**src/rtl/ex_stage.sv**
```systemverilog
// Execute stage: ID/EX and EX/MEM pipeline registers, operand forwarding,
// ALU, branch-zero flag and load-use stall detection.
module ex_stage #(
  parameter int W  = 8,
  parameter int RW = 5
) (
  input  logic          clk,
  input  logic          reset,
  input  logic          id_valid,
  input  logic [3:0]    id_alu_ctrl,
  input  logic          id_alu_src,
  input  logic [W-1:0]  id_imm,
  input  logic [W-1:0]  id_rs1_data,
  input  logic [W-1:0]  id_rs2_data,
  input  logic [RW-1:0] id_rs1,
  input  logic [RW-1:0] id_rs2,
  input  logic [RW-1:0] id_rd,
  input  logic          id_reg_write,
  input  logic          id_mem_read,
  input  logic          id_mem_write,
  input  logic          id_branch,
  input  logic          flush,
  input  logic          wb_reg_write,
  input  logic [RW-1:0] wb_rd,
  input  logic [W-1:0]  wb_data,
  output logic          ex_stall,
  output logic          mem_valid,
  output logic [W-1:0]  mem_alu_result,
  output logic [W-1:0]  mem_store_data,
  output logic [RW-1:0] mem_rd,
  output logic          mem_reg_write,
  output logic          mem_read,
  output logic          mem_write,
  output logic          mem_zero,
  output logic          mem_branch_taken
);

  typedef struct packed {
    logic          valid;
    logic [3:0]    alu_ctrl;
    logic          alu_src;
    logic [W-1:0]  imm;
    logic [W-1:0]  rs1_data;
    logic [W-1:0]  rs2_data;
    logic [RW-1:0] rs1;
    logic [RW-1:0] rs2;
    logic [RW-1:0] rd;
    logic          reg_write;
    logic          mem_read;
    logic          mem_write;
    logic          branch;
  } idex_t;

  typedef struct packed {
    logic          valid;
    logic [W-1:0]  alu_result;
    logic [W-1:0]  store_data;
    logic [RW-1:0] rd;
    logic          reg_write;
    logic          mem_read;
    logic          mem_write;
    logic          zero;
    logic          branch_taken;
  } exmem_t;

  idex_t  idex_q, idex_d;
  exmem_t exmem_q, exmem_d;

  logic          mem_fwd_ok;
  logic          hit_mem_a, hit_mem_b;
  logic          hit_wb_a, hit_wb_b;
  logic [W-1:0]  op_a, fwd_b, op_b;
  logic [W-1:0]  alu_res;

  // Load-use: the load in EX cannot supply data until it reaches WB.
  assign ex_stall = !flush && id_valid
                 && idex_q.valid && idex_q.mem_read
                 && (idex_q.rd != '0)
                 && ((idex_q.rd == id_rs1) || (idex_q.rd == id_rs2));

  always_comb begin
    idex_d           = '0;
    idex_d.valid     = id_valid;
    idex_d.alu_ctrl  = id_alu_ctrl;
    idex_d.alu_src   = id_alu_src;
    idex_d.imm       = id_imm;
    idex_d.rs1_data  = id_rs1_data;
    idex_d.rs2_data  = id_rs2_data;
    idex_d.rs1       = id_rs1;
    idex_d.rs2       = id_rs2;
    idex_d.rd        = id_rd;
    idex_d.reg_write = id_reg_write;
    idex_d.mem_read  = id_mem_read;
    idex_d.mem_write = id_mem_write;
    idex_d.branch    = id_branch;
    if (flush || ex_stall) begin
      idex_d = '0;
    end
  end

  // A load result in EX/MEM is only an address, so it is never forwarded.
  assign mem_fwd_ok = exmem_q.valid && exmem_q.reg_write
                   && !exmem_q.mem_read && (exmem_q.rd != '0);

  assign hit_mem_a = mem_fwd_ok && (exmem_q.rd == idex_q.rs1);
  assign hit_mem_b = mem_fwd_ok && (exmem_q.rd == idex_q.rs2);
  assign hit_wb_a  = wb_reg_write && (wb_rd != '0)
                  && (wb_rd == idex_q.rs1);
  assign hit_wb_b  = wb_reg_write && (wb_rd != '0)
                  && (wb_rd == idex_q.rs2);

  assign op_a  = hit_mem_a ? exmem_q.alu_result
               : hit_wb_a  ? wb_data
               :             idex_q.rs1_data;
  assign fwd_b = hit_mem_b ? exmem_q.alu_result
               : hit_wb_b  ? wb_data
               :             idex_q.rs2_data;
  assign op_b  = idex_q.alu_src ? idex_q.imm : fwd_b;

  always_comb begin
    alu_res = '0;
    case (idex_q.alu_ctrl)
      4'b0000: alu_res = op_a & op_b;
      4'b0001: alu_res = op_a | op_b;
      4'b0010: alu_res = op_a + op_b;
      4'b0110: alu_res = op_a - op_b;
      default: alu_res = '0;
    endcase
  end

  always_comb begin
    exmem_d = '0;
    if (idex_q.valid) begin
      exmem_d.valid        = 1'b1;
      exmem_d.alu_result   = alu_res;
      exmem_d.store_data   = fwd_b;
      exmem_d.rd           = idex_q.rd;
      exmem_d.reg_write    = idex_q.reg_write;
      exmem_d.mem_read     = idex_q.mem_read;
      exmem_d.mem_write    = idex_q.mem_write;
      exmem_d.zero         = (alu_res == '0);
      exmem_d.branch_taken = idex_q.branch && (alu_res == '0);
    end
  end

  always_ff @(posedge clk) begin
    if (reset) begin
      idex_q  <= '0;
      exmem_q <= '0;
    end else begin
      idex_q  <= idex_d;
      exmem_q <= flush ? '0 : exmem_d;
    end
  end

  assign mem_valid        = exmem_q.valid;
  assign mem_alu_result   = exmem_q.alu_result;
  assign mem_store_data   = exmem_q.store_data;
  assign mem_rd           = exmem_q.rd;
  assign mem_reg_write    = exmem_q.reg_write;
  assign mem_read         = exmem_q.mem_read;
  assign mem_write        = exmem_q.mem_write;
  assign mem_zero         = exmem_q.zero;
  assign mem_branch_taken = exmem_q.branch_taken;

endmodule
```
**config.mk**
```make
export PLATFORM = asap7
export DESIGN_NAME = ex_stage
export DESIGN_NICKNAME = d
export VERILOG_FILES = /design/src/rtl/ex_stage.sv
export SDC_FILE = /design/constraint.sdc
export NUM_CORES = 1
export LEC_CHECK = 0
export BUFFER_PORTS_ARGS = -buffer_cell BUFx4_ASAP7_75t_R
export CELL_PAD_IN_SITES_DETAIL_PLACEMENT = 0
export CELL_PAD_IN_SITES_GLOBAL_PLACEMENT = 1
export CORE_MARGIN = 1
export CORE_UTILIZATION = 35
export CORNER = TC
export DETAILED_ROUTE_END_ITERATION = 6
export HOLD_SLACK_MARGIN = 2.0
export PLACE_DENSITY_LB_ADDON = 0.25
export SLEW_MARGIN = 20
export SYNTH_ARGS = -nofsm -noshare
export SYNTH_HDL_FRONTEND = slang
export SYNTH_SLANG_ARGS = --single-unit
export TNS_END_PERCENT = 50
```
**constraint.sdc**
```tcl
# times in ps, capacitances in fF
create_clock -name clk -period 1480 [get_ports clk]
set_input_delay 148 -clock clk [delete_from_list [all_inputs] [get_ports clk]]
set_output_delay 148 -clock clk [all_outputs]
set_load 2 [all_outputs]
```
==> results_dict.tcl, run 1 <==
set metrics [dict create \
    wl_m4_um 124 \
    final_area_um2 82.3 \
    finalHoldViolCount 0 \
    finalWorstSetupSlack_ps 788 \
    path_clk_slew_ps 27 \
    cts-root-buf "BUFx4" \
    grt_use_m2_pct 16.2 \
    cts_made_buffers 9 \
    yosysWarnings 1 \
    max_freq_ghz 1.44 \
    clock_sinks 76 \
    avgSynthCellArea_um2 0.137 \
    wl_um 1600 \
    crit_path_end_kind "register" \
    drive_gt1_share_pct 51.7 \
    seq_area_frac_synth_pct 32.0 \
    clock_skew_ps 4.46 \
    via_per_inst 6.80 \
    crit_chain "BUFx4, OR5x1, AND3x1, AND2x2, OA31x2, NOR2x1, OR2x2, XNOR2x2, FAx1, FAx1, XNOR2x2, AND3x1, OA31x2, AND4x1, OA211x2, AND4x2" \
    grt_usage_pct 7.59 \
    grt.busiest_layer "M2" \
    critical_path_required_ps 1533 \
    netlist.area_leader.share_pct 32.0 \
    grt_overflow 0 \
    setup_viol 0 \
    fin_tns_setup_ps 0 \
    use_m4_pct 2.94 \
    timing.final.crit_share_pct 46.8 \
    cp_slowest_cell "AND3x1" \
    remaining_drc_errors 0 \
    fp.dieH_um 16.1 \
    dieWidth_um 16.1 \
    cts_max_level 3 \
    dieArea_um2 258 \
    ir_worst_vdd_v 0.000618 \
    n_antenna_cell 0 \
    powerDensity_nw_per_um2 1750 \
    cp.arrival_ps 745 \
    m2Wirelength_um 639 \
    final_cell_count_no_fill 698 \
    slew_headroom_pct 48.8 \
    pre_cts_slack_ps 717 \
    ys.flop_type "DFFHQNx1" \
    place.gp.congestion 0.585 \
    synth_common_cells "76 x DFFHQNx1, 65 x AND2x2, 47 x INVx1" \
    dp_cells 682 \
    grt_pass1_wl_um 2460 \
    drt_iter0_drc 129 \
    port_buffers 93 \
    syn_inst 504 \
    critPathTopFamily "simple AND/OR/NAND/NOR gates" \
    hold_path_class "reg2reg" \
    hold_buffers 0 \
    cts_setup_buffers 0 \
    crit_path_max_fanout 18 \
    synth.distinct_cells 41 \
    power_leakage_uw 0.0764 \
    syn_nets 572 \
    max-clock-path-buffers 2 \
    status "finished clean" \
    rows 51 \
    ant_nets 0 \
    worst_slew_pin_slew_ps 164 \
    ys_async_sr_fraction_pct 0 \
    wl_m3_um 783 \
    cts_resized 0 \
    max_stage_delay_ps 69 \
    max-cap-violations 0 \
    rsz0062_at_grt "false" \
    first_pass_iters 4 \
    synth_top_cell_by_area "DFFHQNx1" \
    clk_latency_ps 65 \
    io_pins 94 \
    globalRoutem3Util_pct 15.5 \
    min_period_ps 692 \
    cts_tree "built" \
    yosys-top-cells-area "DFFHQNx1 32%, XNOR2x2 8.8%, AND2x2 8.2%, AO31x2 4.4%, AO21x1 4.2%" \
    synth.most_common_cell "DFFHQNx1" \
    start_kind "input port" \
    path_class "in2reg" \
    layout.nets 659 \
    grt_max_degree 31 \
    synth_seq_cells 76 \
    grt_pass1_vias 4712 \
    place_area_um2 80.2 \
    routedWlPerCell_um 2.30 \
    crit_buf_inv 1 \
    coreArea_um2 193 \
    start_util_pct 35.9 \
    dp_hpwl_um 1310 \
    syn2layout_area_growth_pct 18.9 \
    via_count 4745 \
    synth_area_um2 69.2 \
    slew_violations 0 \
]
final timing paths:
path	from	to	slack, ps	depth (start not counted)
min	idex_q[3]	mem_reg_write	49	1
max	wb_rd[0]	mem_zero	788	16
max reg2reg	idex_q[11]	mem_zero	847	15
min reg2reg	idex_q[3]	mem_reg_write	49	1
area by class of cell:
cell class,count,area [um2]
Fill cell,963,110
Multi-Input combinational cell,362,43.3
Clock inverter,5,0.700
Sequential cell,76,22.2
Inverter,47,2.06
Timing Repair Buffer,95,9.67
Tap cell,102,2.97
Clock buffer,11,1.43
flip-flops by register name, indices dropped and copies added, names as in the netlist, 5 cells and up:
register,count
mem_rd,5
mem_alu_result,8
mem_store_data,8
idex_q,49
cells by family after synthesis:
group | share of synthesized area [%]
and+or+nand+nor | 25.8
AOI/OAI and AO/OA | 22.1
buffers and inverters | 5.41
DFF | 32.0
adders and majority gates | 1.73
xor gates and xnor gates | 13.0
layout by cell type (no fill, tap or decap), types with 5 or more instances in the layout:
master / n
BUFx4: 102
DFFHQNx1: 76
AND2x2: 65
INVx1: 47
XNOR2x2: 38
AO21x1: 33
NOR2x1: 26
OR3x1: 19
AND3x1: 17
XOR2x2: 16
OA211x2: 15
NAND2x1: 14
AO31x2: 13
OR2x2: 12
OA31x2: 10
AOI21x1: 9
OA21x2: 9
MAJx2: 6
OR5x1: 5
AND4x1: 5
AND5x1: 5
AO32x1: 5
stage by stage:
stage | util, % | hold WS, ps | total power, uW
2_1_floorplan | - | 48.9 | 94.3
3_3_place_gp | 41.6 | 49.1 | 102
3_5_place_dp | 41.6 | 49.1 | 102
4_1_cts | 42.7 | 48.8 | 145
5_1_grt | 42.7 | 50.7 | 148
6_report | 42.7 | 48.6 | 144
report_power, final:
group	switching, uW	internal, uW	total [uW]
Combinational	15.8	19.9	35.8
Sequential	1.60	61.9	63.6
Clock	24.2	20.4	44.5
Total	41.6	102	144
layer usage:
layer	vias to the layer above	share of wire [%]
M1	1900	-
M2	2549	40
M3	238	49
M4	58	7.7
M5	0	3.4
M6	0	0
M7	-	0
Power figures use the tool's default switching activity.
==> inputs of run 2 (changes only) <==
==> constraint.sdc (replaced) <==
# times in ps, capacitances in fF
create_clock -name clk -period 560 [get_ports clk]
set_input_delay 56 -clock clk [delete_from_list [all_inputs] [get_ports clk]]
set_output_delay 56 -clock clk [all_outputs]
set_load 2 [all_outputs]
==> run 2 against run 1 <==
  * The flow now finishes with violations (setup timing)
  * Hold slack worse by 33 ps
  * Routed wire length up 2.3%
  * Register-to-register slack worse by 870 ps
  * Clock power rose to 3.4 times the previous value
  * Sequential share of layout area down 2.2 points
  * First-iteration DRC count down 17%
  * Critical endpoint unchanged
  * Largest cell class unchanged
  * Highest routed layer unchanged
==> results_dict.tcl, run 2 (same netlist as run 1, synthesis figures left out) <==
set metrics [dict create \
    wl_um 1640 \
    layout.nets 734 \
    clkPwrFrac_pct 35.8 \
    r2r_cells 16 \
    hp-start "id_imm[5]" \
    worst_slew_pin_slew_ps 160 \
    wl_m4_um 149 \
    crit_path_frequent_cell "OA31x2" \
    place.gp.congestion 0.591 \
    dieArea_um2 258 \
    start_util_pct 35.9 \
    setup_viol 4 \
    timing.rr.end "mem_zero" \
    routedWlPerCell_um 2.12 \
    power_frac_seq_pct 39.4 \
    crit_path_max_fanout 4 \
    n_antenna_cell 0 \
    grt_usage_pct 7.82 \
    dp_hpwl_um 1370 \
    m2Wirelength_um 660 \
    crit_chain "BUFx6f, AND5x2, OR3x1, OA31x2, OA31x2, BUFx3, OR4x1, NAND2x1, XNOR2x2, FAx1, OA211x2, AO21x1, OA31x2, AO211x2, OA211x2, AND4x2" \
    crit_path_end_kind "register" \
    p_sw_uw 109 \
    via_count 5023 \
    io_pins 94 \
    clock_sinks 76 \
    start_kind "register" \
    remaining_drc_errors 0 \
    drive_gt1_share_pct 57.0 \
    holdPathStages 2 \
    syn2layout_area_growth_pct 29.4 \
    fill_cells 974 \
    intPower_uw 316 \
    cts_tree "built" \
    clk_latency_ps 64 \
    rsz0062_at_grt "true" \
    cts_max_level 3 \
    grt_pass1_vias 5002 \
    largest_register "idex_q" \
    cp_slowest_cell "DFFHQNx1" \
    grt_pass1_wl_um 2540 \
    cts_made_buffers 9 \
    timing.final.crit_share_pct 104 \
    max-cap-violations 0 \
    cp.arrival_ps 636 \
    final_cell_count_no_fill 772 \
    clock_skew_ps 4.39 \
    max_freq_ghz 1.71 \
    violations "setup timing" \
    cts-root-buf "BUFx4" \
    fp.dieH_um 16.1 \
    powerDensity_nw_per_um2 4740 \
    grt_max_degree 27 \
    min_period_ps 583 \
    first_pass_iters 3 \
    finalHoldViolCount 0 \
    drt_iter0_drc 107 \
    max_stage_delay_ps 61 \
    p_sw_share_pct 25.6 \
    rrSetupSlack_ps -23 \
    finalWorstSetupSlack_ps -23.1 \
    routed.top_layer "M5" \
    dieWidth_um 16.1 \
    port_buffers 93 \
    rows 51 \
    fin_tns_setup_ps -69.2 \
    coreArea_um2 193 \
    status "complete, but fails checks" \
    wl_m3_um 771 \
    ir_worst_vdd_v 0.00179 \
    path_class "reg2reg" \
    grt_overflow 0 \
    largest_reg_flops 49 \
    ant_nets 0 \
    r2r-start "mem_rd[0]" \
    slew_headroom_pct 50.1 \
    critical_path_required_ps 613 \
    pwr-share-comb_pct 24.8 \
    power_uw 425 \
    path_clk_slew_ps 26 \
    min_delay_worst_endpoint "idex_q[40]" \
    final_cell_mix "102 x BUFx4, 76 x DFFHQNx1, 74 x BUFx3, 64 x AND2x2, 47 x INVx1" \
    hold_path_class "in2reg" \
    final_common_cell "BUFx4" \
    hold_buffers 0 \
    slew_violations 0 \
    power_leakage_uw 0.0910 \
    via_per_inst 6.51 \
    max-clock-path-buffers 2 \
    dp_cells 747 \
]
run 2: critical path: cells and delay by family (launching register included):
kind	cells	cell delay, ps
xor gates and xnor gates	1	41
AOI/OAI and AO/OA	7	212
adders and majority gates	1	38
DFF	1	61
and+or+nand+nor	5	170
buffers and inverters	2	46
run 2: how the worst max path moves through the flow:
stage                     slack [ps]        from  cells after the start  endpoint
final                            -23   mem_rd[0]                     16  mem_zero
after global routing             -33  idex_q[10]                     15  mem_zero
after CTS                        -20  idex_q[10]                     15  mem_zero
after detailed placement         -42    wb_rd[0]                     16  mem_zero
after global placement           -37    wb_rd[0]                     16  mem_zero
after floorplan                  -21    wb_rd[4]                     17  mem_zero
run 2: stage by stage:
stage | area [um2] | utilization [%] | hold WS (ps) | setup slack [ps]
2_1_floorplan | 69.2 | - | 48.9 | -20.8
3_3_place_gp | 86.0 | 44.7 | 49.2 | -37.1
3_5_place_dp | 86.0 | 44.7 | 49.7 | -41.8
4_1_cts | 89.5 | 46.5 | 12.8 | -20.1
5_1_grt | 89.6 | 46.5 | 9.91 | -32.5
6_report | 89.6 | 46.5 | 15.3 | -23.1
run 2: power groups by stage:
stage / Clock, uW / Sequential (uW) / Combinational [uW]
2_1_floorplan: 0 / 173 / 75.9
3_5_place_dp: 0 / 174 / 104
3_3_place_gp: 0 / 174 / 103
4_1_cts: 154 / 167 / 105
6_report: 152 / 167 / 105
5_1_grt: 159 / 167 / 110
run 2: what timing repair did:
item	CTS	global route
pin swaps	12	1
resized for setup	1	0
setup buffers	9	1
setup endpoints to repair	5	5
run 2: metal layers:
metal | GRT usage (%) | vias to the layer above
M1 | - | 2050
M2 | 16.9 | 2672
M3 | 15.6 | 246
M4 | 3.31 | 55
M5 | 2.31 | 0
M6 | 0 | 0
M7 | 0 | -
run 2: cell type report:
| class | instances | area [um2] | share of cell area (%) |
|---|---|---|---|
| clock inverters | 2 | 0.175 | 0.195 |
| well taps | 102 | 2.97 | 3.32 |
| clock buffers | 13 | 2.43 | 2.72 |
| flip-flops and latches | 76 | 22.2 | 24.7 |
| multi-input cells | 362 | 43.4 | 48.4 |
| inverters | 47 | 2.06 | 2.29 |
| repair buffers | 170 | 16.4 | 18.3 |
==> inputs of run 3 (changes only) <==
--- a/config.mk
+++ b/config.mk
@@ -14,6 +14,7 @@
 export DETAILED_ROUTE_END_ITERATION = 6
 export HOLD_SLACK_MARGIN = 2.0
 export PLACE_DENSITY_LB_ADDON = 0.25
+export SETUP_SLACK_MARGIN = 20.0
 export SLEW_MARGIN = 20
 export SYNTH_ARGS = -nofsm -noshare
 export SYNTH_HDL_FRONTEND = slang
==> run 3 against run 2 <==
  * The flow still finishes with violations (setup timing)
  * Setup slack gained 2.3 ps
  * Global-route usage about the same
  * Critical endpoint unchanged
  * Non-clock buffer count rose by 1
  * Via count increased by 1.1%
  * Routed wire length grew 0.55%
  * Largest cell class unchanged
  * Combinational power about the same
  * Total power about the same
==> results_dict.tcl, run 3 (same netlist as run 1, synthesis figures left out) <==
set metrics [dict create \
    dp_cells 747 \
    dieArea_um2 258 \
    rows 51 \
    largest_reg_flops 49 \
    fp.dieH_um 16.1 \
    final_area_um2 89.9 \
    grt_max_degree 27 \
    grt_pass1_wl_um 2550 \
    wl_um 1650 \
    hold_buffers 0 \
    cts-root-buf "BUFx4" \
    pre_cts_slack_ps -41.8 \
    rsz0062_at_grt "true" \
    max_freq_ghz 1.72 \
    max-cap-violations 0 \
    wl_m3_um 776 \
    start_util_pct 35.9 \
    syn2layout_area_growth_pct 29.9 \
    wl_m4_um 153 \
    timing.final.crit_share_pct 104 \
    cts_tree "built" \
    cts_made_buffers 9 \
    grt_pass1_vias 5006 \
    drive_gt1_share_pct 57.2 \
    power_leakage_uw 0.0915 \
    hp-start "id_imm[5]" \
    hold_path_class "in2reg" \
    timing.rr.end "mem_zero" \
    coreArea_um2 193 \
    dieWidth_um 16.1 \
    finalHoldViolCount 0 \
    powerDensity_nw_per_um2 4730 \
    grt_overflow 0 \
    via_count 5076 \
    place_area_um2 86.0 \
    routedWlPerCell_um 2.13 \
    path_clk_slew_ps 25 \
    critical_path_required_ps 613 \
    ant_nets 0 \
    slew_headroom_pct 49.9 \
    min_delay_worst_endpoint "idex_q[40]" \
    r2r_cells 15 \
    crit_path_max_fanout 3 \
    start_kind "register" \
    status "complete, but fails checks" \
    max-clock-path-buffers 2 \
    final_cell_mix "102 x BUFx4, 76 x DFFHQNx1, 74 x BUFx3, 64 x AND2x2, 47 x INVx1" \
    cp.arrival_ps 634 \
    worst_slew_pin_slew_ps 160 \
    path_class "reg2reg" \
    drt_iter0_drc 100 \
    largest_register "idex_q" \
    via_per_inst 6.57 \
    dp_hpwl_um 1370 \
    port_buffers 93 \
    setup_viol 4 \
    clock_sinks 76 \
    ir_worst_vdd_v 0.00177 \
    holdPathStages 2 \
    slew_violations 0 \
    io_pins 94 \
    m2Wirelength_um 660 \
    crit_path_end_kind "register" \
    final_common_cell "BUFx4" \
    fill_cells 972 \
    finalWorstSetupSlack_ps -20.8 \
    min_period_ps 581 \
    layout.nets 735 \
    violations "setup timing" \
    n_antenna_cell 0 \
    r2r-start "idex_q[10]" \
    remaining_drc_errors 0 \
    final_cell_count_no_fill 773 \
    cts_max_level 3 \
    first_pass_iters 4 \
    grt_usage_pct 7.83 \
    clock_skew_ps 4.13 \
    place.gp.congestion 0.591 \
    rrSetupSlack_ps -21 \
    clk_latency_ps 65 \
]
==> run 3: changes by cell type in the layout (fill, tap and decap cells not counted), sizes merged <==
| cell | change |
|---|---|
| BUF | +1 |
==> run 3: area by class of cell <==
| cell class | instances | area, um2 | area share, % |
|---|---|---|---|
| clock buffer | 13 | 2.43 | 2.71 |
| clock inverter | 2 | 0.175 | 0.195 |
| inverter | 47 | 2.06 | 2.29 |
| multi-input combinational | 362 | 43.6 | 48.4 |
| sequential | 76 | 22.2 | 24.7 |
| tap | 102 | 2.97 | 3.31 |
| timing repair buffer | 171 | 16.5 | 18.4 |
==> run 3: metal layers <==
metal	track usage (%)	share of wire, %	up-vias
M5	2.31	3.5	0
M1	-	-	2052
M7	0	0	-
M4	3.31	9.3	54
M2	16.9	40	2712
M3	15.6	47	258
M6	0	0	0
==> run 3: repair_timing <==
item                                   4_1_cts  5_1_grt
endpoints found under the hold margin        0        0
setup buffers                                9        2
pin swaps                                   16        3
setup endpoints to repair                    6        6
resized for setup                            2        0
==> run 3: worst max path at each step <==
stage                     endpoint       start  cells past startpoint  slack [ps]
after floorplan           mem_zero    wb_rd[4]                     17         -21
after global placement    mem_zero    wb_rd[0]                     16         -37
final                     mem_zero  idex_q[10]                     15         -21
after detailed placement  mem_zero    wb_rd[0]                     16         -42
after CTS                 mem_zero  idex_q[10]                     15         -20
after global routing      mem_zero  idex_q[10]                     15         -31
==> run 3: power by group <==
part / leakage, uW / internal, uW / total (uW) / switching [uW]
sequential: 0.0169 / 164 / 167 / 3.38
combinational: 0.0708 / 60.7 / 106 / 44.8
clock: 0.00373 / 91.3 / 152 / 61.0
total: 0.0915 / 316 / 425 / 109
==> run 3: metrics by stage <==
stage          utilization (%)  hold WS, ps  setup TNS (ps)  power [uW]
4_1_cts                   46.6         12.8           -58.1         427
3_3_place_gp              44.7         49.2            -135         277
5_1_grt                   46.7         9.91            -106         436
3_5_place_dp              44.7         49.7            -157         278
6_report                  46.7         15.2           -62.2         425
2_1_floorplan                -         48.9           -43.5         249
==> run 3: worst max-delay path, stage by stage, from the launching register on <==
cell and delay [ps]:
DFFHQNx1 67, XOR2x2 33, OR5x1 58, OA31x2 29, OA31x2 31, BUFx3 21
OR4x1 42, NAND2x1 18, XNOR2x2 41, FAx1 37, OA211x2 39, AO21x1 19
OA31x2 35, AO211x2 32, OA211x2 30, AND4x2 35
